This run uses the ASAP7 PDK with modified .lib files. The gates' delay, capacitance and power values were changed, so the results differ from those of the original ASAP7. The other PDK files (.lef, .gds, wire RC) are unchanged.

`config.mk`:
```
export PLATFORM = asap7
export DESIGN_NAME = mc_control
export DESIGN_NICKNAME = d
export VERILOG_FILES = /design/src/rtl/mc_ctrl_pkg.sv /design/src/rtl/mc_control_decode.sv /design/src/rtl/mc_control.sv
export SDC_FILE = /design/constraint.sdc
export NUM_CORES = 1
export LEC_CHECK = 0
export BC_NLDM_LIB_FILES = /design/modified/asap7sc7p5t_AO_RVT_FF_nldm_211120.lib /design/modified/asap7sc7p5t_INVBUF_RVT_FF_nldm_220122.lib /design/modified/asap7sc7p5t_OA_RVT_FF_nldm_211120.lib /design/modified/asap7sc7p5t_SIMPLE_RVT_FF_nldm_211120.lib /design/modified/asap7sc7p5t_SEQ_RVT_FF_nldm_220123.lib
export BUFFER_PORTS_ARGS = -buffer_cell BUFx2_ASAP7_75t_R
export CAP_MARGIN = 0
export CORE_ASPECT_RATIO = 1.5
export CORE_MARGIN = 0.75
export CORE_UTILIZATION = 40
export CORNER = BC
export CTS_BUF_LIST = BUFx2_ASAP7_75t_R
export CTS_CLUSTER_SIZE = 14
export DETAILED_ROUTE_END_ITERATION = 7
export GPL_ROUTABILITY_DRIVEN = 0
export MAX_ROUTING_LAYER = M5
export REMOVE_ABC_BUFFERS = 1
export SLEW_MARGIN = 15
export SYNTH_ARGS = -nofsm -noshare
export SYNTH_HDL_FRONTEND = slang
export SYNTH_SLANG_ARGS = --single-unit
```
`constraint.sdc`:
```
# times in ps, capacitances in fF
create_clock -name clk -period 230 [get_ports clk]
set_input_delay 0 -clock clk [delete_from_list [all_inputs] [get_ports clk]]
set_output_delay 0 -clock clk [all_outputs]
set_load 1 [all_outputs]
```
`src/rtl/mc_ctrl_pkg.sv`:
```
// Shared encodings for the multi-cycle MIPS control unit: opcodes, functs,
// ALU operations, datapath mux selects, FSM states and instruction classes.
package mc_ctrl_pkg;

  localparam int CNT_W = 16;

  localparam logic [5:0] OP_RTYPE = 6'b000000;
  localparam logic [5:0] OP_J     = 6'b000010;
  localparam logic [5:0] OP_JAL   = 6'b000011;
  localparam logic [5:0] OP_BEQ   = 6'b000100;
  localparam logic [5:0] OP_BNE   = 6'b000101;
  localparam logic [5:0] OP_ADDI  = 6'b001000;
  localparam logic [5:0] OP_SLTI  = 6'b001010;
  localparam logic [5:0] OP_ANDI  = 6'b001100;
  localparam logic [5:0] OP_ORI   = 6'b001101;
  localparam logic [5:0] OP_XORI  = 6'b001110;
  localparam logic [5:0] OP_LB    = 6'b100000;
  localparam logic [5:0] OP_LW    = 6'b100011;
  localparam logic [5:0] OP_SB    = 6'b101000;
  localparam logic [5:0] OP_SW    = 6'b101011;

  localparam logic [5:0] FN_SLL   = 6'b000000;
  localparam logic [5:0] FN_SRL   = 6'b000010;
  localparam logic [5:0] FN_JR    = 6'b001000;
  localparam logic [5:0] FN_MFLO  = 6'b010010;
  localparam logic [5:0] FN_MULT  = 6'b011000;
  localparam logic [5:0] FN_MULTU = 6'b011001;
  localparam logic [5:0] FN_ADD   = 6'b100000;
  localparam logic [5:0] FN_ADDU  = 6'b100001;
  localparam logic [5:0] FN_SUB   = 6'b100010;
  localparam logic [5:0] FN_SUBU  = 6'b100011;
  localparam logic [5:0] FN_AND   = 6'b100100;
  localparam logic [5:0] FN_OR    = 6'b100101;
  localparam logic [5:0] FN_XOR   = 6'b100110;
  localparam logic [5:0] FN_SLT   = 6'b101010;

  typedef enum logic [3:0] {
    ALU_ADD  = 4'd0,
    ALU_AND  = 4'd1,
    ALU_OR   = 4'd2,
    ALU_SLL  = 4'd3,
    ALU_SLT  = 4'd4,
    ALU_SRL  = 4'd5,
    ALU_SUB  = 4'd6,
    ALU_XOR  = 4'd7,
    ALU_BEQ  = 4'd8,
    ALU_BNE  = 4'd9,
    ALU_NONE = 4'd15
  } alu_op_e;

  typedef enum logic [1:0] {PC_PLUS4, PC_BRANCH, PC_JUMP, PC_REG} pc_src_e;
  typedef enum logic [1:0] {WB_ALU_RES, WB_MEM_DATA, WB_PC, WB_LO} wb_sel_e;
  typedef enum logic [1:0] {SRCB_RT, SRCB_FOUR, SRCB_IMM, SRCB_IMM_SH2} alu_src_b_e;
  typedef enum logic [1:0] {RD_RT, RD_RD, RD_R31} reg_dest_e;

  typedef enum logic [3:0] {
    S_RESET, S_FETCH, S_DECODE, S_EXEC_R, S_EXEC_I, S_ADDR, S_MEM_RD, S_MEM_WR,
    S_WB_ALU, S_WB_MEM, S_BRANCH, S_JUMP, S_JR, S_MULT, S_TRAP
  } state_e;

  typedef enum logic [3:0] {
    CLS_ILLEGAL, CLS_R, CLS_I, CLS_LOAD, CLS_STORE, CLS_BRANCH,
    CLS_J, CLS_JAL, CLS_JR, CLS_MULT, CLS_MFLO
  } instr_class_e;

endpackage

```
`src/rtl/mc_control_decode.sv`:
```
// Combinational instruction decoder: opcode/funct to class, ALU op and shift flag.
// MC_MULT_EN adds MULT/MULTU/MFLO; without it those functs decode as illegal.
module mc_decode
  import mc_ctrl_pkg::*;
(
  input  logic [5:0]   opcode,
  input  logic [5:0]   funct,
  output instr_class_e cls,
  output logic [3:0]   alu_op,
  output logic         shift,
  output logic         illegal
);

  always_comb begin
    cls    = CLS_ILLEGAL;
    alu_op = ALU_NONE;
    shift  = 1'b0;
    case (opcode)
      OP_RTYPE: begin
        case (funct)
          FN_SLL:           begin cls = CLS_R; alu_op = ALU_SLL; shift = 1'b1; end
          FN_SRL:           begin cls = CLS_R; alu_op = ALU_SRL; shift = 1'b1; end
          FN_ADD, FN_ADDU:  begin cls = CLS_R; alu_op = ALU_ADD; end
          FN_SUB, FN_SUBU:  begin cls = CLS_R; alu_op = ALU_SUB; end
          FN_AND:           begin cls = CLS_R; alu_op = ALU_AND; end
          FN_OR:            begin cls = CLS_R; alu_op = ALU_OR;  end
          FN_XOR:           begin cls = CLS_R; alu_op = ALU_XOR; end
          FN_SLT:           begin cls = CLS_R; alu_op = ALU_SLT; end
          FN_JR:            cls = CLS_JR;
`ifdef MC_MULT_EN
          FN_MULT, FN_MULTU: cls = CLS_MULT;
          FN_MFLO:           cls = CLS_MFLO;
`endif
          default: ;
        endcase
      end
      OP_ADDI:      begin cls = CLS_I; alu_op = ALU_ADD; end
      OP_SLTI:      begin cls = CLS_I; alu_op = ALU_SLT; end
      OP_ANDI:      begin cls = CLS_I; alu_op = ALU_AND; end
      OP_ORI:       begin cls = CLS_I; alu_op = ALU_OR;  end
      OP_XORI:      begin cls = CLS_I; alu_op = ALU_XOR; end
      OP_LB, OP_LW: begin cls = CLS_LOAD;  alu_op = ALU_ADD; end
      OP_SB, OP_SW: begin cls = CLS_STORE; alu_op = ALU_ADD; end
      OP_BEQ:       begin cls = CLS_BRANCH; alu_op = ALU_BEQ; end
      OP_BNE:       begin cls = CLS_BRANCH; alu_op = ALU_BNE; end
      OP_J:         cls = CLS_J;
      OP_JAL:       cls = CLS_JAL;
      default: ;
    endcase
  end

  assign illegal = (cls == CLS_ILLEGAL);

endmodule

```
`src/rtl/mc_control.sv`:
```
// Multi-cycle MIPS control FSM with memory wait/timeout handling and an
// illegal-instruction trap. MC_MULT_EN enables the multi-cycle multiply path.
module mc_control
  import mc_ctrl_pkg::*;
#(
  parameter int ALU_CTRL_W  = 4,
  parameter int MEM_TIMEOUT = 0,
  parameter int MULT_CYCLES = 8
) (
  input  logic                  clk,
  input  logic                  rst,
  input  logic [5:0]            opcode,
  input  logic [5:0]            funct,
  input  logic                  bcond,
  input  logic                  mem_ready,
  output logic                  mem_req,
  output logic                  mem_we,
  output logic                  iord,
  output logic                  ir_write,
  output logic                  pc_write,
  output logic [1:0]            pc_src,
  output logic                  reg_write,
  output logic [1:0]            reg_dest,
  output logic [1:0]            wb_sel,
  output logic                  alu_src_a,
  output logic [1:0]            alu_src_b,
  output logic                  is_sll_srl,
  output logic [ALU_CTRL_W-1:0] alu_control,
  output logic                  hilo_write,
  output logic                  instr_done,
  output logic                  trap,
  output logic                  trap_cause
);

  state_e             state_q, state_d;
  logic [CNT_W-1:0]   wait_cnt_q, wait_cnt_d;
  logic [CNT_W-1:0]   mult_cnt_q, mult_cnt_d;
  logic               cause_q, cause_d;

  instr_class_e       cls;
  logic [3:0]         dec_alu;
  logic               dec_shift;
  logic               dec_illegal;
  logic               mem_state;
  logic               mem_timeout;
  logic               mult_last;
  logic [3:0]         alu_w;

  mc_decode u_decode (
    .opcode  (opcode),
    .funct   (funct),
    .cls     (cls),
    .alu_op  (dec_alu),
    .shift   (dec_shift),
    .illegal (dec_illegal)
  );

  // Wait counter only runs while a memory request is outstanding and unanswered,
  // so it is naturally zero on entry to every memory state.
  assign mem_state   = (state_q == S_FETCH) || (state_q == S_MEM_RD) || (state_q == S_MEM_WR);
  assign mem_timeout = (MEM_TIMEOUT != 0) && !mem_ready &&
                       (wait_cnt_q == CNT_W'(MEM_TIMEOUT));
  assign mult_last   = (mult_cnt_q == CNT_W'(MULT_CYCLES - 1));

  always_ff @(posedge clk) begin
    if (rst) begin
      state_q    <= S_RESET;
      wait_cnt_q <= '0;
      mult_cnt_q <= '0;
      cause_q    <= 1'b0;
    end else begin
      state_q    <= state_d;
      wait_cnt_q <= wait_cnt_d;
      mult_cnt_q <= mult_cnt_d;
      cause_q    <= cause_d;
    end
  end

  always_comb begin
    state_d    = state_q;
    cause_d    = cause_q;
    wait_cnt_d = '0;
    mult_cnt_d = '0;
    if (mem_state && !mem_ready)
      wait_cnt_d = (wait_cnt_q == '1) ? wait_cnt_q : wait_cnt_q + 1'b1;
    if (state_q == S_MULT)
      mult_cnt_d = mult_cnt_q + 1'b1;
    case (state_q)
      S_RESET: state_d = S_FETCH;
      S_FETCH, S_MEM_RD, S_MEM_WR: begin
        if (mem_ready) begin
          state_d = (state_q == S_FETCH)  ? S_DECODE :
                    (state_q == S_MEM_RD) ? S_WB_MEM : S_FETCH;
        end else if (mem_timeout) begin
          state_d = S_TRAP;
          cause_d = 1'b1;
        end
      end
      S_DECODE: begin
        state_d = S_TRAP;
        cause_d = 1'b0;
        if (!dec_illegal) begin
          case (cls)
            CLS_R:              state_d = S_EXEC_R;
            CLS_I:              state_d = S_EXEC_I;
            CLS_LOAD, CLS_STORE: state_d = S_ADDR;
            CLS_BRANCH:         state_d = S_BRANCH;
            CLS_J, CLS_JAL:     state_d = S_JUMP;
            CLS_JR:             state_d = S_JR;
            CLS_MULT:           state_d = S_MULT;
            CLS_MFLO:           state_d = S_WB_ALU;
            default:            state_d = S_TRAP;
          endcase
        end
      end
      S_EXEC_R, S_EXEC_I: state_d = S_WB_ALU;
      S_ADDR:   state_d = (cls == CLS_LOAD) ? S_MEM_RD : S_MEM_WR;
      S_WB_ALU, S_WB_MEM, S_BRANCH, S_JUMP, S_JR: state_d = S_FETCH;
      S_MULT:   if (mult_last) state_d = S_FETCH;
      S_TRAP:   state_d = S_TRAP;
      default:  state_d = S_RESET;
    endcase
  end

  always_comb begin
    mem_req    = 1'b0;
    mem_we     = 1'b0;
    iord       = 1'b0;
    ir_write   = 1'b0;
    pc_write   = 1'b0;
    pc_src     = PC_PLUS4;
    reg_write  = 1'b0;
    reg_dest   = RD_RT;
    wb_sel     = WB_ALU_RES;
    alu_src_a  = 1'b0;
    alu_src_b  = SRCB_RT;
    is_sll_srl = 1'b0;
    alu_w      = ALU_ADD;
    hilo_write = 1'b0;
    instr_done = 1'b0;
    trap       = 1'b0;
    trap_cause = 1'b0;
    case (state_q)
      S_FETCH: begin
        mem_req   = 1'b1;
        alu_src_b = SRCB_FOUR;
        ir_write  = mem_ready;
        pc_write  = mem_ready;
      end
      S_DECODE: alu_src_b = SRCB_IMM_SH2;
      S_EXEC_R: begin
        alu_src_a  = 1'b1;
        alu_w      = dec_alu;
        is_sll_srl = dec_shift;
      end
      S_EXEC_I: begin
        alu_src_a = 1'b1;
        alu_src_b = SRCB_IMM;
        alu_w     = dec_alu;
      end
      S_ADDR: begin
        alu_src_a = 1'b1;
        alu_src_b = SRCB_IMM;
      end
      S_MEM_RD: begin
        mem_req = 1'b1;
        iord    = 1'b1;
        alu_w   = ALU_NONE;
      end
      S_MEM_WR: begin
        mem_req    = 1'b1;
        mem_we     = 1'b1;
        iord       = 1'b1;
        alu_w      = ALU_NONE;
        instr_done = mem_ready;
      end
      S_WB_ALU: begin
        reg_write  = 1'b1;
        reg_dest   = (cls == CLS_I) ? RD_RT : RD_RD;
        wb_sel     = (cls == CLS_MFLO) ? WB_LO : WB_ALU_RES;
        alu_w      = ALU_NONE;
        instr_done = 1'b1;
      end
      S_WB_MEM: begin
        reg_write  = 1'b1;
        wb_sel     = WB_MEM_DATA;
        alu_w      = ALU_NONE;
        instr_done = 1'b1;
      end
      S_BRANCH: begin
        alu_src_a  = 1'b1;
        alu_w      = dec_alu;
        pc_write   = bcond;
        pc_src     = PC_BRANCH;
        instr_done = 1'b1;
      end
      S_JUMP: begin
        pc_write   = 1'b1;
        pc_src     = PC_JUMP;
        alu_w      = ALU_NONE;
        instr_done = 1'b1;
        if (cls == CLS_JAL) begin
          reg_write = 1'b1;
          reg_dest  = RD_R31;
          wb_sel    = WB_PC;
        end
      end
      S_JR: begin
        pc_write   = 1'b1;
        pc_src     = PC_REG;
        alu_w      = ALU_NONE;
        instr_done = 1'b1;
      end
      S_MULT: begin
        alu_w      = ALU_NONE;
        instr_done = mult_last;
`ifdef MC_MULT_EN
        hilo_write = mult_last;
`endif
      end
      S_TRAP: begin
        trap       = 1'b1;
        trap_cause = cause_q;
      end
      default: ;
    endcase
    alu_control = ALU_CTRL_W'(alu_w);
  end

endmodule

```
`asap7_excerpts/config.mk`:
```
# From asap7/config.mk (excerpt)
# The design's config.mk overrides what is set with ?=.
export DONT_USE_CELLS          = *x1p*_ASAP7* *xp*_ASAP7*
export DONT_USE_CELLS          += SDF* ICG*
export IO_PLACER_H             ?= M4
export IO_PLACER_V             ?= M5
export MIN_ROUTING_LAYER       ?= M2
export MIN_CLK_ROUTING_LAYER   ?= M4
export MAX_ROUTING_LAYER       ?= M7
```
`asap7_excerpts/tech.lef`:
```
# From asap7/lef/asap7_tech_1x_201209.lef (excerpt)
LAYER M2
  TYPE ROUTING ;
  DIRECTION HORIZONTAL ;
  WIDTH 0.018 ;
  PITCH 0.045 0.036 ;
END M2
LAYER M3
  TYPE ROUTING ;
  DIRECTION VERTICAL ;
  PITCH 0.036 ;
  WIDTH 0.018 ;
END M3
LAYER M4
  TYPE ROUTING ;
  DIRECTION HORIZONTAL ;
  PITCH 0.048 ;
  WIDTH 0.024 ;
END M4
LAYER M5
  TYPE ROUTING ;
  DIRECTION VERTICAL ;
  PITCH 0.048 ;
  WIDTH 0.024 ;
END M5
LAYER M6
  TYPE ROUTING ;
  DIRECTION HORIZONTAL ;
  PITCH 0.064 ;
  WIDTH 0.032 ;
END M6
LAYER M7
  TYPE ROUTING ;
  DIRECTION VERTICAL ;
  PITCH 0.064 ;
  WIDTH 0.032 ;
  TYPE ROUTING ;
  DIRECTION VERTICAL ;
END M7
# From asap7/lef/asap7sc7p5t_28_R_1x_220121a.lef (excerpt)
SITE asap7sc7p5t
  CLASS CORE ;
  SIZE 0.054 BY 0.270 ;
END asap7sc7p5t
```
`asap7_excerpts/setRC.tcl`:
```
# From asap7/setRC.tcl (excerpt)
# kohm/um and fF/um, for estimates until the routed wires are extracted.
set_layer_rc -layer M2 -resistance 4.62311E-02 -capacitance 1.84542E-01
set_layer_rc -layer M3 -resistance 3.63251E-02 -capacitance 1.53955E-01
set_layer_rc -layer M4 -resistance 2.03083E-02 -capacitance 1.89434E-01
set_layer_rc -layer M5 -resistance 1.93005E-02 -capacitance 1.71593E-01
set_layer_rc -layer M6 -resistance 1.18619E-02 -capacitance 1.76146E-01
set_layer_rc -layer M7 -resistance 1.25311E-02 -capacitance 1.47030E-01
set_wire_rc -signal -resistance 3.23151E-02 -capacitance 1.73323E-01
set_wire_rc -clock -resistance 5.13971E-02 -capacitance 1.44549E-01
```
`asap7_excerpts/modified/cells.lib`:
```
/* modified .lib (not the original values) */
/* Excerpt of the modified library that the flow read. It holds, for a selection of cell families,
   the type with the most instances after synthesis (run 1). It also covers part of the worst setup
   path after synthesis (run 1). Some of that path's arcs have their delay table, with only the
   index points near the path's slews and loads. The other tables are samples, cut to their first
   index points. Units and nominal conditions, the same in each file, are given once. Everything
   else is left out. */
/* /design/modified/asap7sc7p5t_AO_RVT_FF_nldm_211120.lib (modified) */
library (asap7sc7p5t_AO_RVT_FF_nldm_211120) {
  delay_model : table_lookup;
  capacitive_load_unit (1,ff);
  leakage_power_unit : "1pW";
  time_unit : "1ps";
  voltage_unit : "1V";
  nom_voltage : 0.77;
  lu_table_template (delay_template_7x7_x1) {
    variable_1 : input_net_transition;
    variable_2 : total_output_net_capacitance;
  }
  cell (AO21x1_ASAP7_75t_R) {
    area : 0.08748;
    leakage_power () {
      value : 181.253;
    }
    pin (Y) {
      direction : output;
      function : "(A1 * A2) + (B)";
      max_capacitance : 46.08;
      timing () {
        related_pin : "A1";
        timing_sense : positive_unate;
        timing_type : combinational;
        cell_rise (delay_template_7x7_x1) {
          index_1 ("5, 10, 20");
          index_2 ("0.72, 1.44");
          values ( \
            "15.5049, 18.3653", \
            "16.6089, 19.4739", \
            "18.4368, 21.3542" \
          );
        }
      }
    }
    pin (A1) {
      direction : input;
      capacitance : 0.440206;
    }
    pin (A2) {
      direction : input;
      capacitance : 0.450263;
    }
    pin (B) {
      direction : input;
      capacitance : 0.450469;
    }
  }
}
/* /design/modified/asap7sc7p5t_INVBUF_RVT_FF_nldm_220122.lib (modified) */
library (asap7sc7p5t_INVBUF_RVT_FF_nldm_211120) {
  lu_table_template (delay_template_7x7_x1) {
    variable_1 : input_net_transition;
    variable_2 : total_output_net_capacitance;
  }
  cell (BUFx2_ASAP7_75t_R) {
    area : 0.0729;
    leakage_power () {
      value : 120.03;
    }
    pin (Y) {
      direction : output;
      function : "A";
      max_capacitance : 92.16;
      timing () {
        related_pin : "A";
        timing_sense : positive_unate;
        timing_type : combinational;
        cell_rise (delay_template_7x7_x1) {
          index_1 ("5, 10, 20");
          index_2 ("1.44, 2.88");
          values ( \
            "11.4214, 13.4798", \
            "12.7938, 14.8469", \
            "15.2259, 17.2662" \
          );
        }
      }
    }
    pin (A) {
      direction : input;
      capacitance : 0.519338;
    }
  }
  cell (INVx1_ASAP7_75t_R) {
    area : 0.04374;
    leakage_power () {
      value : 83.4975;
    }
    pin (Y) {
      direction : output;
      function : "!A";
      max_capacitance : 46.08;
      timing () {
        related_pin : "A";
        timing_sense : negative_unate;
        timing_type : combinational;
        cell_rise (delay_template_7x7_x1) {
          index_1 ("5, 10");
          index_2 ("0.72, 1.44");
          values ( \
            "4.58177, 6.32393", \
            "5.88563, 7.80744" \
          );
        }
      }
    }
    pin (A) {
      direction : input;
      capacitance : 0.642693;
    }
  }
}
/* /design/modified/asap7sc7p5t_OA_RVT_FF_nldm_211120.lib (modified) */
library (asap7sc7p5t_OA_RVT_FF_nldm_211120) {
  lu_table_template (delay_template_7x7_x1) {
    variable_1 : input_net_transition;
    variable_2 : total_output_net_capacitance;
  }
  cell (OA211x2_ASAP7_75t_R) {
    area : 0.11664;
    leakage_power () {
      value : 269.182;
    }
    pin (Y) {
      direction : output;
      function : "(A1 * B * C) + (A2 * B * C)";
      max_capacitance : 92.16;
      timing () {
        related_pin : "A1";
        timing_sense : positive_unate;
        timing_type : combinational;
        cell_rise (delay_template_7x7_x1) {
          index_1 ("5, 10, 20");
          index_2 ("1.44, 2.88");
          values ( \
            "24.5859, 28.2492", \
            "26.3889, 29.9307", \
            "29.8604, 33.4881" \
          );
        }
      }
    }
    pin (A1) {
      direction : input;
      capacitance : 0.438344;
    }
    pin (A2) {
      direction : input;
      capacitance : 0.462039;
    }
    pin (B) {
      direction : input;
      capacitance : 0.353984;
    }
    pin (C) {
      direction : input;
      capacitance : 0.362281;
    }
  }
}
/* /design/modified/asap7sc7p5t_SIMPLE_RVT_FF_nldm_211120.lib (modified) */
library (asap7sc7p5t_SIMPLE_RVT_FF_nldm_250407) {
  lu_table_template (delay_template_7x7) {
    variable_1 : input_net_transition;
    variable_2 : total_output_net_capacitance;
  }
  power_lut_template (power_template_7x7) {
    variable_1 : input_transition_time;
    variable_2 : total_output_net_capacitance;
  }
  cell (AND2x2_ASAP7_75t_R) {
    area : 0.08748;
    pin (Y) {
      direction : output;
      function : "(A * B)";
      max_capacitance : 92.16;
      timing () {
        related_pin : "B";
        timing_sense : positive_unate;
        timing_type : combinational;
        cell_rise (delay_template_7x7) {
          index_1 ("5, 10");
          index_2 ("1.44, 2.88");
          values ( \
            "15.1347, 17.7466", \
            "16.6477, 19.2482" \
          );
        }
      }
    }
    pin (A) {
      direction : input;
      capacitance : 0.441111;
    }
    pin (B) {
      direction : input;
      capacitance : 0.450069;
    }
  }
  cell (AND3x1_ASAP7_75t_R) {
    area : 0.08748;
    cell_leakage_power : 99.3027;
    leakage_power () {
      value : 99.3027;
    }
    pin (Y) {
      direction : output;
      function : "(A * B * C)";
      max_capacitance : 46.08;
      internal_power () {
        related_pin : "C";
        rise_power (power_template_7x7) {
          index_1 ("5, 10, 20");
          index_2 ("0.72, 1.44, 2.88");
          values ( \
            "0.499732, 0.513303, 0.52968", \
            "0.484997, 0.498422, 0.514849", \
            "0.471325, 0.480108, 0.494741" \
          );
        }
      }
    }
    pin (A) {
      direction : input;
      capacitance : 0.509591;
    }
    pin (B) {
      direction : input;
      capacitance : 0.477709;
    }
    pin (C) {
      direction : input;
      capacitance : 0.503425;
    }
  }
  cell (NAND2x1_ASAP7_75t_R) {
    area : 0.08748;
    cell_leakage_power : 149.697;
    leakage_power () {
      value : 149.697;
    }
    pin (Y) {
      direction : output;
      function : "(!A) + (!B)";
      max_capacitance : 46.08;
      timing () {
        related_pin : "A";
        timing_sense : negative_unate;
        timing_type : combinational;
        cell_rise (delay_template_7x7) {
          index_1 ("5, 10");
          index_2 ("0.72, 1.44, 2.88");
          values ( \
            "8.22024, 10.3426, 14.4683", \
            "9.95762, 12.0927, 16.2464" \
          );
        }
      }
      internal_power () {
        related_pin : "B";
        rise_power (power_template_7x7) {
          index_1 ("5, 10");
          index_2 ("0.72, 1.44");
          values ( \
            "0.481725, 0.526681", \
            "0.439362, 0.478366" \
          );
        }
      }
    }
    pin (A) {
      direction : input;
      capacitance : 0.927923;
    }
    pin (B) {
      direction : input;
      capacitance : 0.929273;
    }
  }
  cell (NOR2x1_ASAP7_75t_R) {
    area : 0.08748;
    cell_leakage_power : 63.3046;
    leakage_power () {
      value : 63.3046;
    }
    pin (Y) {
      direction : output;
      function : "(!A * !B)";
      max_capacitance : 46.08;
      timing () {
        related_pin : "A";
        timing_sense : negative_unate;
        timing_type : combinational;
        cell_rise (delay_template_7x7) {
          index_1 ("5, 10, 20");
          index_2 ("0.72, 1.44");
          values ( \
            "8.58054, 10.9695", \
            "10.1218, 12.587", \
            "12.1074, 15.0466" \
          );
        }
      }
    }
    pin (A) {
      direction : input;
      capacitance : 1.10033;
    }
    pin (B) {
      direction : input;
      capacitance : 1.11523;
    }
  }
  cell (OR3x1_ASAP7_75t_R) {
    area : 0.08748;
    cell_leakage_power : 158.719;
    leakage_power () {
      value : 158.719;
    }
    pin (Y) {
      direction : output;
      function : "(A) + (B) + (C)";
      max_capacitance : 46.08;
      timing () {
        related_pin : "C";
        timing_sense : positive_unate;
        timing_type : combinational;
        cell_fall (delay_template_7x7) {
          index_1 ("10, 20");
          index_2 ("0.72, 1.44, 2.88");
          values ( \
            "16.2997, 18.3269, 21.6909", \
            "17.6448, 19.6627, 23.0283" \
          );
        }
      }
    }
    pin (A) {
      direction : input;
      capacitance : 0.522956;
    }
    pin (B) {
      direction : input;
      capacitance : 0.49055;
    }
    pin (C) {
      direction : input;
      capacitance : 0.517014;
    }
  }
  cell (OR5x1_ASAP7_75t_R) {
    area : 0.11664;
    pin (Y) {
      direction : output;
      function : "(A) + (B) + (C) + (D) + (E)";
      max_capacitance : 46.08;
      timing () {
        related_pin : "E";
        timing_sense : positive_unate;
        timing_type : combinational;
        cell_fall (delay_template_7x7) {
          index_1 ("10, 20, 40");
          index_2 ("1.44, 2.88");
          values ( \
            "28.0538, 32.1321", \
            "29.2047, 33.2774", \
            "31.0948, 35.1717" \
          );
        }
      }
    }
    pin (A) {
      direction : input;
      capacitance : 0.453872;
    }
    pin (B) {
      direction : input;
      capacitance : 0.417982;
    }
    pin (C) {
      direction : input;
      capacitance : 0.416379;
    }
    pin (D) {
      direction : input;
      capacitance : 0.416704;
    }
    pin (E) {
      direction : input;
      capacitance : 0.449319;
    }
  }
  cell (TIELOx1_ASAP7_75t_R) {
    area : 0.04374;
    cell_leakage_power : 2.16558;
    leakage_power () {
      value : 2.16558;
    }
    pin (L) {
      direction : output;
      function : "0";
    }
  }
  cell (XOR2x2_ASAP7_75t_R) {
    area : 0.16038;
    cell_leakage_power : 427.421;
    leakage_power () {
      value : 427.421;
    }
    pin (Y) {
      direction : output;
      function : "(A * !B) + (!A * B)";
      max_capacitance : 92.16;
      timing () {
        related_pin : "B";
        timing_sense : non_unate;
        timing_type : combinational;
        cell_rise (delay_template_7x7) {
          index_1 ("5, 10");
          index_2 ("1.44, 2.88");
          values ( \
            "23.9939, 26.6382", \
            "25.646, 28.298" \
          );
        }
      }
    }
    pin (A) {
      direction : input;
      capacitance : 0.726953;
    }
    pin (B) {
      direction : input;
      capacitance : 0.78967;
    }
  }
}
/* /design/modified/asap7sc7p5t_SEQ_RVT_FF_nldm_220123.lib (modified) */
library (asap7sc7p5t_SEQ_RVT_FF_nldm_220123) {
  lu_table_template (delay_template_7x7) {
    variable_1 : input_net_transition;
    variable_2 : total_output_net_capacitance;
  }
  power_lut_template (passive_power_template_7x1) {
    variable_1 : input_transition_time;
  }
  cell (DFFHQNx1_ASAP7_75t_R) {
    area : 0.2916;
    leakage_power () {
      value : 437.024;
    }
    pin (QN) {
      direction : output;
      function : "IQN";
      max_capacitance : 46.08;
      timing () {
        related_pin : "CLK";
        timing_sense : non_unate;
        timing_type : rising_edge;
        cell_fall (delay_template_7x7) {
          index_1 ("5, 10");
          index_2 ("1.44, 2.88, 5.76, 11.52");
          values ( \
            "51.1783, 59.4387, 72.1085, 93.2404", \
            "53.3635, 61.6258, 74.2942, 95.4052" \
          );
        }
      }
    }
    pin (CLK) {
      direction : input;
      capacitance : 0.349747;
      internal_power () {
        when : "(!D * !QN)";
        fall_power (passive_power_template_7x1) {
          index_1 ("5, 10, 20");
          values ( \
            "0.970818, 0.962981, 0.956007" \
          );
        }
      }
    }
    pin (D) {
      direction : input;
      capacitance : 0.416305;
    }
    ff (IQN,IQNN) {
      clocked_on : "CLK";
      next_state : "!D";
    }
  }
}
```
Results with the modified .lib:
# --- Use of the excerpt's cells after synthesis (run 1) ---
synth_cell_usage:
  columns: ["cell", "n", "total_area_um2"]
  rows:
  - ["AND3x1", 31, 2.712]
  - ["NAND2x1", 21, 1.837]
  - ["DFFHQNx1", 20, 5.832]
  - ["OR3x1", 20, 1.750]
  - ["INVx1", 20, 0.875]
  - ["AND2x2", 18, 1.575]
  - ["BUFx2", 18, 1.312]
  - ["OA211x2", 12, 1.400]
  - ["AO21x1", 12, 1.050]
  - ["NOR2x1", 11, 0.962]
  - ["XOR2x2", 6, 0.962]
  - ["OR5x1", 4, 0.467]
  - ["TIELOx1", 1, 0.044]
  - ["types not in the excerpt (22)", 74, 8.763]
  - ["all cells", 268, 29.539]

# --- Slew, load and delay along the worst setup path after synthesis (run 1) ---
# OpenSTA, ideal clock, no wires.
synth_launch:
  path_type: "flip-flop to flip-flop"
  launch_clock_arrival_ps: 0.0
synth_path_arcs:
  columns: ["cell", "pins", "edges", "input_slew_ps", "fanout", "output_load_fF", "arc_delay_ps", "t_out_ps"]
  rows:
  - ["DFFHQNx1", "CLK->QN", "rise->fall", 0.0, 5, 3.13, 58.3, 58.3]
  - ["OR5x1", "A->Y", "fall->fall", 37.0, 5, 2.82, 32.2, 90.5]
  - ["OR5x1", "E->Y", "fall->fall", 17.8, 5, 2.82, 32.9, 123.4]
  - ["OR5x1", "E->Y", "fall->fall", 17.8, 4, 2.64, 32.4, 155.8]
  - ["OR3x1", "C->Y", "fall->fall", 17.1, 2, 1.25, 18.8, 174.5]
  - ["XOR2x2", "B->Y", "fall->rise", 9.3, 1, 0.45, 23.6, 198.1]
  - ["AND2x2", "B->Y", "rise->rise", 6.3, 1, 0.42, 13.7, 211.8]
synth_path_end:
  arrival_ps: 211.8
  required_time_ps: 208.6
  slack_ps: -3.2

Results with the modified .lib:
==> summary.md, run 1 <==
| Metric | Value |
|---|---|
| Chip width | 8.52 um |
| Final setup fails | 0 |
| M2 WL | 241 um |
| FP Rows | 38 |
| Seq cells post-synth | 20 |
| Slowest cell on crit path | DFFHQNx1 |
| Logic pwr share | 70.5% |
| Port-buffer cells | 37 |
| Max VDD drop | 0.00696 V |
| Asr flop ratio synth | 0% |
| Routed wire per std cell | about 1.6 um |
| Crit Path Max Fanout | 3 |
| Top cells by area, synth | DFFHQNx1 (20%), AND3x1 (9.2%), NAND2x1 (6.2%), OR3x1 (5.9%), AND2x2 (5.3%) |
| Pins Over Slew Limit | 0 |
| Global Route Usage Sum | 9.92% |
| Vias in the first global route | 2355 |
| Final Power | 0.943 mW |
| # IOs | 40 |
| Sequential fraction of the synthesis area | 19.7% |
| Critical Path RT | 230 ps |
| Power Density | 27100 nW/um2 |
| Vias per inst | 6.35 |
| Place WS | about 15 ps |
| Cell taking the most area after synthesis | DFFHQNx1 |
| Worst Path Arrival | 225 ps |
| Maximum clock rate | 4440 MHz |
| Clk_skew | 2.88 ps |
| Clock tree root buffer cell | BUFx2 |
| Hpwl dp | 497 um |
| Clock power share | 6.8% |
| Tcrit/Tclk final | 97.9% |
| Die height | approximately 12 um |
| Setup TNS | 0 ps |
| Post-route insts no fill | a little under 400 |
| M4 Wirelength | 24 um |
| DRT Pass-1 Iters | 4 |
| Sw frac | 29.4% |
| Switch Pwr | 0.277 mW |
| Gr ovfl total | 0 |
| Cell area after layout | 34.8 um2 |
| Post-synth top area share | 19.7% |
| Layout area overhead | 17.9% |
| Initial Utilization | between 40% and 50% |
| Clock transition at the registers of the reported paths | 20 ps |
| Crit path capture type | output pin |
| Syn Std Cell Area | slightly below 30 um2 |
| Unique masters post-synth | 35 |
| Routed Antenna Nets | 0 |
| Clock sinks | 20 |
| Crit-path max cell delay | 62 ps |
| CTS buffer count | 3 |
| M3 WL | roughly 350 um |
| Initial drt markers | 56 |
| Worst Path Class, Setup | reg -> out |
| Total wire length | between 600 and 700 um |
| Status | finished, final reports clean |
| Pleak | 47.6 nW |
| Die area | between 100 and 150 um2 |
| Largest net degree at the start of global routing | 19 |
| TritonCTS clock tree | done |
| First-pass GRT wire length | approximately 1000 um |
| Tmin final | 225 ps |
| Dpl cell area | 34.1 um2 |
| H-tree depth | 1 |
| Core Region | 71.5 um2 |
| Diodes inserted | 0 |
| Final hold vios | 0 |
| Post-synthesis cell count | around 270 |
| Clock Tree Buf Depth | 2 |
| Min-delay worst type | in -> reg |
| Max_slew headroom | 77.5% |
| Bufs and invs on worst path | 1 |
| Crit-path leading delay family | simple AND/OR/NAND/NOR gates |
| Synth Flop Type | DFFHQNx1 |
| Max Cap Viol | 0 |
| Via count | around 2500 |
| Share of layout cells above drive strength 1 | 43.5% |
| Clk Latency, worst-skew pair | approximately 29 ps |
| Sequential power share | 22.7% |
| Worst setup margin | 4.77 ps |
| P_int | roughly 0.67 mW |
| Startpoint Class | register |
| Post-route DRC | 0 |
| Layout Nets | 327 |
| Placed Cells | between 300 and 400 |
| Mapped Avg Cell Area | 0.110 um2 |
| Cell chain of the critical path | AND4x1 > AND4x1 > AND3x1 > OA21x2 > OA21x2 > AO21x1 > BUFx3 |
| Worst Tran Pin Value | 71.9 ps |
| RSZ-0062 raised after global routing | yes |
| Fillers | 429 |
| Synthesis warning total | 1 |
[layout make-up]
class | count | area [um2] | area share (%)
flip-flops and latches | 20 | 5.85 | 16.8
well taps | 76 | 2.22 | 6.36
multi-input cells | 200 | 20.5 | 58.7
clock inverters | 1 | 0.0583 | 0.167
inverters | 20 | 0.875 | 2.51
repair buffers | 64 | 5.07 | 14.6
tie cells | 2 | 0.0875 | 0.251
clock buffers | 3 | 0.219 | 0.628
[cells in the final DEF (no fill, tap or decap), drive strengths merged]
| cell | n |
|---|---|
| AO32 | 3 |
| OR5 | 4 |
| DFFHQN | 20 |
| AND4 | 9 |
| OA222 | 1 |
| NAND2 | 21 |
| OR2 | 11 |
| OA31 | 1 |
| AOI211 | 2 |
| AO221 | 3 |
| NOR3 | 1 |
| INV | 21 |
| OR4 | 7 |
| AOI21 | 1 |
| BUF | 67 |
| AOI221 | 2 |
| AO211 | 1 |
| OA22 | 1 |
| AND3 | 31 |
| NOR2 | 12 |
| OA21 | 12 |
| OR3 | 20 |
| AO31 | 1 |
| AO21 | 12 |
| TIELO | 2 |
| OAI21 | 7 |
| XOR2 | 6 |
| AND2 | 18 |
| AND5 | 1 |
| OA211 | 12 |
[final timing paths]
path	startpoint	endpoint	slack, ps	cells after the start
setup reg to reg	mult_cnt_q[12]	state_q[3]	14	7
hold reg to reg	mult_cnt_q[12]	mult_cnt_q[12]	58	2
setup / recovery	mult_cnt_q[12]	instr_done	5	7
hold / removal	rst	state_q[0]	7	5
[power groups by stage]
| stage | clock (mW) | combinational [mW] | sequential (mW) |
|---|---|---|---|
| after floorplan | 0 | 0.416 | 0.254 |
| after global placement | 0 | 0.648 | 0.223 |
| after detailed placement | 0 | 0.648 | 0.223 |
| after CTS | 0.0634 | 0.665 | 0.214 |
| after global routing | 0.0680 | 0.688 | 0.214 |
| final | 0.0644 | 0.665 | 0.214 |
[what timing repair did]
item                       CTS  global route
setup endpoints to repair    1             2
pin swaps                    0             4
setup buffers                1             1
hold endpoints to repair     2             0
gates resized for setup      1             1
hold buffers                 4             0
[cell families after synthesis]
logic type,count (synthesis),synth area share (%)
and+or+nand+nor,135,41.8
other,1,0.148
AOI/OAI and AO/OA,59,24.2
xor gates and xnor gates,6,3.26
buffers and inverters,47,10.9
DFF,20,19.7
[per-layer routing]
layer / GRT usage (%) / vias up / share of wire, %
M6: - / 0 / 0
M4: 0.506 / 21 / 3.8
M1: - / 1032 / -
M7: - / - / 0
M3: 16.8 / 89 / 55
M5: 2.00 / 0 / 2.1
M2: 17.0 / 1310 / 38
[Yosys cell counts, types with 3 or more instances]
master	n
AND3x1	31
AO221x1	3
NAND2x1	21
OR2x2	11
OAI21x1	7
AND2x2	18
AO32x1	3
BUFx2	18
OA211x2	12
OR4x1	6
BUFx3	4
OA21x2	12
XOR2x2	6
NOR2x1	11
DFFHQNx1	20
OR3x1	20
BUFx6f	3
INVx1	20
AO21x1	12
OR5x1	4
AND4x1	9
[flip-flops by register name, indices dropped and copies added (netlist names)]
signal,count
mult_cnt_q,16
state_q,4
[worst reg2reg max path, stage by stage, from the launching register on]
cell      delay [ps]
DFFHQNx1          62
AND4x1            25
AND4x1            22
AND3x1            22
BUFx3             13
OAI21x1           13
AO221x1           31
OA211x2           28
[through the flow]
stage / hold WS (ps) / utilization (%)
after global routing: 8.59 / 48.7
after floorplan: -6.50 / -
after detailed placement: 7.64 / 47.7
final: 6.74 / 48.7
after global placement: 7.43 / 47.7
after CTS: 6.89 / 48.6
No activity file was read; power rests on OpenSTA's default activity.
==> inputs of run 2 (changes only) <==
--- a/config.mk
+++ b/config.mk
@@ -8,7 +8,7 @@
 export BC_NLDM_LIB_FILES = /design/modified/asap7sc7p5t_AO_RVT_FF_nldm_211120.lib /design/modified/asap7sc7p5t_INVBUF_RVT_FF_nldm_220122.lib /design/modified/asap7sc7p5t_OA_RVT_FF_nldm_211120.lib /design/modified/asap7sc7p5t_SIMPLE_RVT_FF_nldm_211120.lib /design/modified/asap7sc7p5t_SEQ_RVT_FF_nldm_220123.lib
 export BUFFER_PORTS_ARGS = -buffer_cell BUFx2_ASAP7_75t_R
 export CAP_MARGIN = 0
-export CORE_ASPECT_RATIO = 1.5
+export CORE_ASPECT_RATIO = 0.7
 export CORE_MARGIN = 0.75
 export CORE_UTILIZATION = 40
 export CORNER = BC
Results with the modified .lib:
==> summary.md, run 2 (synthesized netlist as in run 1, its figures left out) <==
| Metric | Value |
|---|---|
| Switch Pwr | 0.285 mW |
| Power Density | 28200 nW/um2 |
| Cell area after layout | 34.9 um2 |
| Crit-path leading delay family | flip-flops |
| M2 Use GR | about a fifth |
| Chip width | 11.8 um |
| Pins Over Slew Limit | 0 |
| Logic pwr share | 71.6% |
| Slowest cell on crit path | DFFHQNx1 |
| Sequential power share | 22.0% |
| FP Rows | 26 |
| Global Route Usage Sum | a little under a tenth |
| Share of layout cells above drive strength 1 | 45.1% |
| Port-buffer cells | 37 |
| Status | finished, final reports clean |
| Vias in the first global route | 2234 |
| Bufs and invs on worst path | 3 |
| Largest registers | mult_cnt_q x16, state_q x4 |
| Max VDD drop | 0.0102 V |
| Initial Utilization | slightly above 40% |
| Die height | 8.69 um |
| Startpoint Class | register |
| Final setup fails | 0 |
| Critical Path RT | between 200 and 250 ps |
| Worst Path Class, Setup | reg -> out |
| H-tree depth | 1 |
| CTS buffer count | 3 |
| M4 GRT Util | 1.94% |
| Core Region | a little over 70 um2 |
| Maximum clock rate | 4500 MHz |
| First-pass GRT wire length | 1000 um |
| Routed Antenna Nets | 0 |
| Post-route DRC | 0 |
| Layout area overhead | 18.3% |
| Largest net degree at the start of global routing | 17 |
| Final core utilization | 48.5% |
| Clock Tree Buf Depth | 2 |
| Pleak | about 50 nW |
| Cell chain of the critical path | BUFx3 > INVx1 > AND2x4 > AND3x1 > OA21x2 > OA211x2 > BUFx2 |
| Commonest cells after routing, fill and taps aside | BUFx2 (44), BUFx3 (32), AND3x1 (31) |
| Worst Setup SP | state_q[0] |
| Min-delay worst type | in -> reg |
| Worst Tran Pin Value | about 71 ps |
| Total wire length | 626 um |
| Crit Path Max Fanout | 5 |
| Diodes inserted | 0 |
| Commonest non-fill, non-tap cell in the layout | BUFx2 |
| Vias per inst | 6.99 |
| TritonCTS clock tree | done |
| Clock transition at the registers of the reported paths | 18 ps |
| Clock tree root buffer cell | BUFx2 |
| Sw frac | 28.8% |
| Clock sinks | 20 |
| Gr busiest metal | M2 |
| Tmin final | ~220 ps |
| Crit path capture type | output pin |
| Via count | 2595 |
| Max reg flops | 16 |
| Routed wire per std cell | 1.69 um |
| Worst Path Arrival | between 200 and 250 ps |
| Crit-path max cell delay | 64 ps |
| DRT Pass-1 Iters | 4 |
| Register bank with the most flops | mult_cnt_q |
| Max Cap Viol | 0 |
| Gr ovfl total | 0 |
| M3 Usage GRT | 12.2% |
| Clk_skew | 1.64 ps |
| Dpl cell area | 33.4 um2 |
| P_int | 0.702 mW |
| # IOs | 40 |
| Max_slew headroom | 77.7% |
| Hold Startpoint | rst |
| Layout Nets | 336 |
| Clk Latency, worst-skew pair | 28 ps |
| Initial drt markers | 25 |
| Tcrit/Tclk final | 96.5% |
| Die area | 102 um2 |
| Final hold vios | 0 |
| Hpwl dp | 481 um |
| Worst reg2reg path startpoint | mult_cnt_q[4] |
| Clock power share | under 10% |
-- run 2: repair_timing --
action,in CTS,in global routing
hold endpoints to repair,2,0
endpoints found under the setup margin,1,3
hold buffers,4,0
gates resized for setup,0,2
gates cloned,0,0
setup buffers,1,9
-- run 2: cell type report --
| cell class | instances | area (um2) |
|---|---|---|
| Clock buffer | 3 | 0.219 |
| Clock inverter | 1 | 0.0583 |
| Fill cell | 409 | 37.1 |
| Inverter | 20 | 0.875 |
| Multi-Input combinational cell | 200 | 20.6 |
| Sequential cell | 20 | 5.83 |
| Tap cell | 52 | 1.52 |
| Tie cell | 2 | 0.0875 |
| Timing Repair Buffer | 73 | 5.79 |
-- run 2: per-layer routing --
metal	routed length, um	vias up
M7	0	-
M6	0	0
M5	15	0
M4	68	24
M3	271	162
M2	269	1359
M1	-	1050
-- run 2: power groups by stage --
stage	clock network, mW	logic [mW]	registers, mW
finish	0.0634	0.706	0.217
detailed placement	0	0.658	0.225
CTS	0.0639	0.665	0.218
global route	0.0667	0.736	0.218
global placement	0	0.659	0.225
floorplan	0	0.416	0.254
-- run 2: per-stage QoR --
step           TNS (ps)  hold slack [ps]  setup WS [ps]  cells  power [mW]
2_1_floorplan     -63.9            -6.50          -23.6    242       0.670
3_3_place_gp          0             7.17           13.3    353       0.884
3_5_place_dp          0             7.31           10.3    353       0.883
4_1_cts               0             2.44          0.547    362       0.947
5_1_grt           -1.00             2.53         -0.542    371        1.02
6_report              0             2.57           7.98    371       0.987
-- run 2: worst paths after layout --
| path | endpoint | slack (ps) | depth (start not counted) |
|---|---|---|---|
| max | reg_write | 8 | 7 |
| min | state_q[0] | 3 | 5 |
| max reg2reg | mult_cnt_q[15] | 17 | 6 |
| min reg2reg | mult_cnt_q[6] | 61 | 2 |
-- run 2: worst min-delay path: cells and delay by family --
family	cells	cell delay, ps
buffers and inverters	4	40
AO/OA/AOI/OAI	1	8
==> inputs of run 3 (changes only) <==
--- a/config.mk
+++ b/config.mk
@@ -5,8 +5,9 @@
 export SDC_FILE = /design/constraint.sdc
 export NUM_CORES = 1
 export LEC_CHECK = 0
+export ABC_AREA = 1
 export BC_NLDM_LIB_FILES = /design/modified/asap7sc7p5t_AO_RVT_FF_nldm_211120.lib /design/modified/asap7sc7p5t_INVBUF_RVT_FF_nldm_220122.lib /design/modified/asap7sc7p5t_OA_RVT_FF_nldm_211120.lib /design/modified/asap7sc7p5t_SIMPLE_RVT_FF_nldm_211120.lib /design/modified/asap7sc7p5t_SEQ_RVT_FF_nldm_220123.lib
-export BUFFER_PORTS_ARGS = -buffer_cell BUFx2_ASAP7_75t_R
+export BUFFER_PORTS_ARGS = -buffer_cell BUFx3_ASAP7_75t_R
 export CAP_MARGIN = 0
 export CORE_ASPECT_RATIO = 0.7
 export CORE_MARGIN = 0.75
Results with the modified .lib:
==> summary.md, run 3 <==
| Metric | Value |
|---|---|
| Syn Std Cell Area | 28.9 um2 |
| Die height | 8.62 um |
| Initial drt markers | 28 |
| Post-synthesis adder-cell area fraction | 0% |
| Unique masters post-synth | 30 |
| Crit path capture type | output pin |
| Routed wire per std cell | between 1 and 1.5 um |
| Compound-Gate Fraction of Synth Area | 14.2% |
| Max reg flops | 16 |
| Pins Over Slew Limit | 0 |
| Tcrit/Tclk final | 95.8% |
| Slowest cell on crit path | DFFHQNx1 |
| RSZ-0062 raised after global routing | no |
| Largest registers | mult_cnt_q x16, state_q x4 |
| Fillers | about 420 |
| DRT Pass-1 Iters | 3 |
| Clk_skew | 2.30 ps |
| Crit Path Max Fanout | 5 |
| Asr flop ratio synth | 0% |
| Max VDD drop | 0.00954 V |
| Synth top cells by count | INVx1 (60), NAND2x1 (59), DFFHQNx1 (20) |
| Clock Tree Buf Depth | 2 |
| Seq cells post-synth | 20 |
| CTS buffer count | 3 |
| Post-route DRC | 0 |
| Post-synthesis cell count | 289 |
| Core Region | 71.3 um2 |
| Synth Flop Type | DFFHQNx1 |
| Chip width | around 12 um |
| Global Route Usage Sum | 9.18% |
| Hold WS | 2.65 ps |
| Critical Path RT | 230 ps |
| Startpoint Class | register |
| Via count | ~2300 |
| Synthesis warning total | 1 |
| Cell taking the most area after synthesis | DFFHQNx1 |
| Pleak | 48.5 nW |
| Dpl cell area | 33.5 um2 |
| Status | finished, final reports clean |
| Vias per inst | 6.04 |
| Area of the multi-input gates | 19.6 um2 |
| Clock sinks | 20 |
| FP Rows | 26 |
| Layout area overhead | 19.5% |
| Final hold vios | 0 |
| Max Cap Viol | 0 |
| Largest family of logic cells by synthesized area | simple AND/OR/NAND/NOR gates |
| Register area | 5.83 um2 |
| Commonest cells after routing, fill and taps aside | INVx1 (58), NAND2x1 (58), BUFx3 (46) |
| Simple-Gate Fraction of Synth Area | between 50 and 60% |
| Vias in the first global route | 2121 |
| Tmin final | 220 ps |
| Initial Utilization | 40.6% |
| Layout Nets | 351 |
| Min-delay worst type | in -> reg |
| Port-buffer cells | 37 |
| Die area | 101 um2 |
| Max_slew headroom | between 70% and 80% |
| TritonCTS clock tree | done |
| Sequential fraction of the synthesis area | approximately a fifth |
| Clock transition at the registers of the reported paths | around 18 ps |
| Top cells by area, synth | DFFHQNx1 (20%), NAND2x1 (18%), INVx1 (9.1%), NAND3x1 (5.5%), AND3x1 (5.4%) |
| H-tree depth | 1 |
| Setup TNS | 0 ps |
| Most numerous cell in the Yosys netlist | INVx1 |
| Clock tree root buffer cell | BUFx2 |
| Worst setup margin | 9.75 ps |
| Register bank with the most flops | mult_cnt_q |
| Worst Path Arrival | 220 ps |
| Mapped Avg Cell Area | approximately 0.10 um2 |
| First-pass GRT wire length | 951 um |
| Gr ovfl total | 0 |
| Total wire length | approximately 580 um |
| Worst Path Class, Setup | reg -> out |
| Power Density | 25800 nW/um2 |
| Cell chain of the critical path | BUFx3 > NAND2x2 > INVx2 > AND3x1 > AO21x1 > AO21x2 > AO21x1 > BUFx3 |
| Worst Tran Pin Value | 73.7 ps |
| Hpwl dp | roughly 490 um |
| Place WS | ~13 ps |
| Bufs and invs on worst path | 3 |
| Routed Antenna Nets | 0 |
| Cell area after layout | 34.6 um2 |
| Final setup fails | 0 |
| Maximum clock rate | 4540 MHz |
| Post-synth top area share | 20.2% |
| # IOs | 40 |
| Crit-path leading delay family | compound AO/OA/AOI/OAI gates |
| Share of layout cells above drive strength 1 | between 20% and 30% |
| Clk Latency, worst-skew pair | 28 ps |
| Largest net degree at the start of global routing | 16 |
| XOR/XNOR Fraction of Synth Area | 1.16% |
| Crit-path max cell delay | between 50 and 60 ps |
| Diodes inserted | 0 |
==> run 3: cell count changes after synthesis, sizes merged, moves of 12 or more <==
cell	previous run	this run
INV	20	65
BUF	27	9
OA21	12	0
AND3	31	18
OA211	12	0
NAND2	21	61
OR3	20	8
==> run 3: timing repair <==
item                                    4_1_cts  5_1_grt
hold buffers                                  3        0
hold endpoints to repair                      5        0
resized for setup                             3        5
pin swaps                                     1        3
setup buffers                                 2        1
endpoints found under the setup margin        3        4
==> run 3: where the power goes <==
part / internal (mW) / switching (mW) / total, mW / leakage, nW
clock network: 0.0301 / 0.0316 / 0.0617 / 0.222
registers: 0.204 / 0.00375 / 0.208 / 9.53
logic: 0.383 / 0.238 / 0.621 / 38.7
==> run 3: cells by family (layout without fill, tap and decap cells) <==
logic type / Yosys count / after routing
AO/OA/AOI/OAI: 39 / 39
XOR/XNOR: 2 / 2
buffers and inverters: 74 / 118
flip-flops: 20 / 20
other: 1 / 2
AND/OR/NAND/NOR: 153 / 153
==> run 3: worst paths after layout <==
kind	from	end	slack (ps)	cells after the start
hold / removal	mem_ready	state_q[3]	3	5
setup / recovery	state_q[2]	alu_control[3]	10	8
hold reg to reg	mult_cnt_q[13]	mult_cnt_q[13]	50	1
setup reg to reg	state_q[1]	mult_cnt_q[13]	16	8
==> run 3: per-layer routing <==
metal  vias up  track usage, %  routed length [um]
M1        1004               -                   -
M2        1186            21.1                 291
M3         119            10.4                 216
M4          21            2.24                  57
M5           0            1.12                  13
M6           0               -                   0
M7           -               -                   0
==> run 3: final cells by class <==
type | count | area share [%]
clock inverter | 1 | 0.126
multi-input combinational | 194 | 56.7
sequential | 20 | 16.9
clock buffer | 3 | 0.632
timing repair buffer | 49 | 12.3
tie | 2 | 0.253
tap | 52 | 4.38
inverter | 65 | 8.77
==> run 3: tightest hold or removal path, cell delays in order <==
cell and delay (ps):
BUFx2 9, BUFx3 12, INVx1 5, AO21x1 16, AOI21x1 6
==> run 3: stage by stage <==
stage	util (%)	power [mW]	instances
4_1_cts	48.2	0.877	385
3_3_place_gp	47.1	0.798	376
6_report	48.5	0.891	386
5_1_grt	48.5	0.921	386
2_1_floorplan	-	0.590	281
3_5_place_dp	47.1	0.798	376
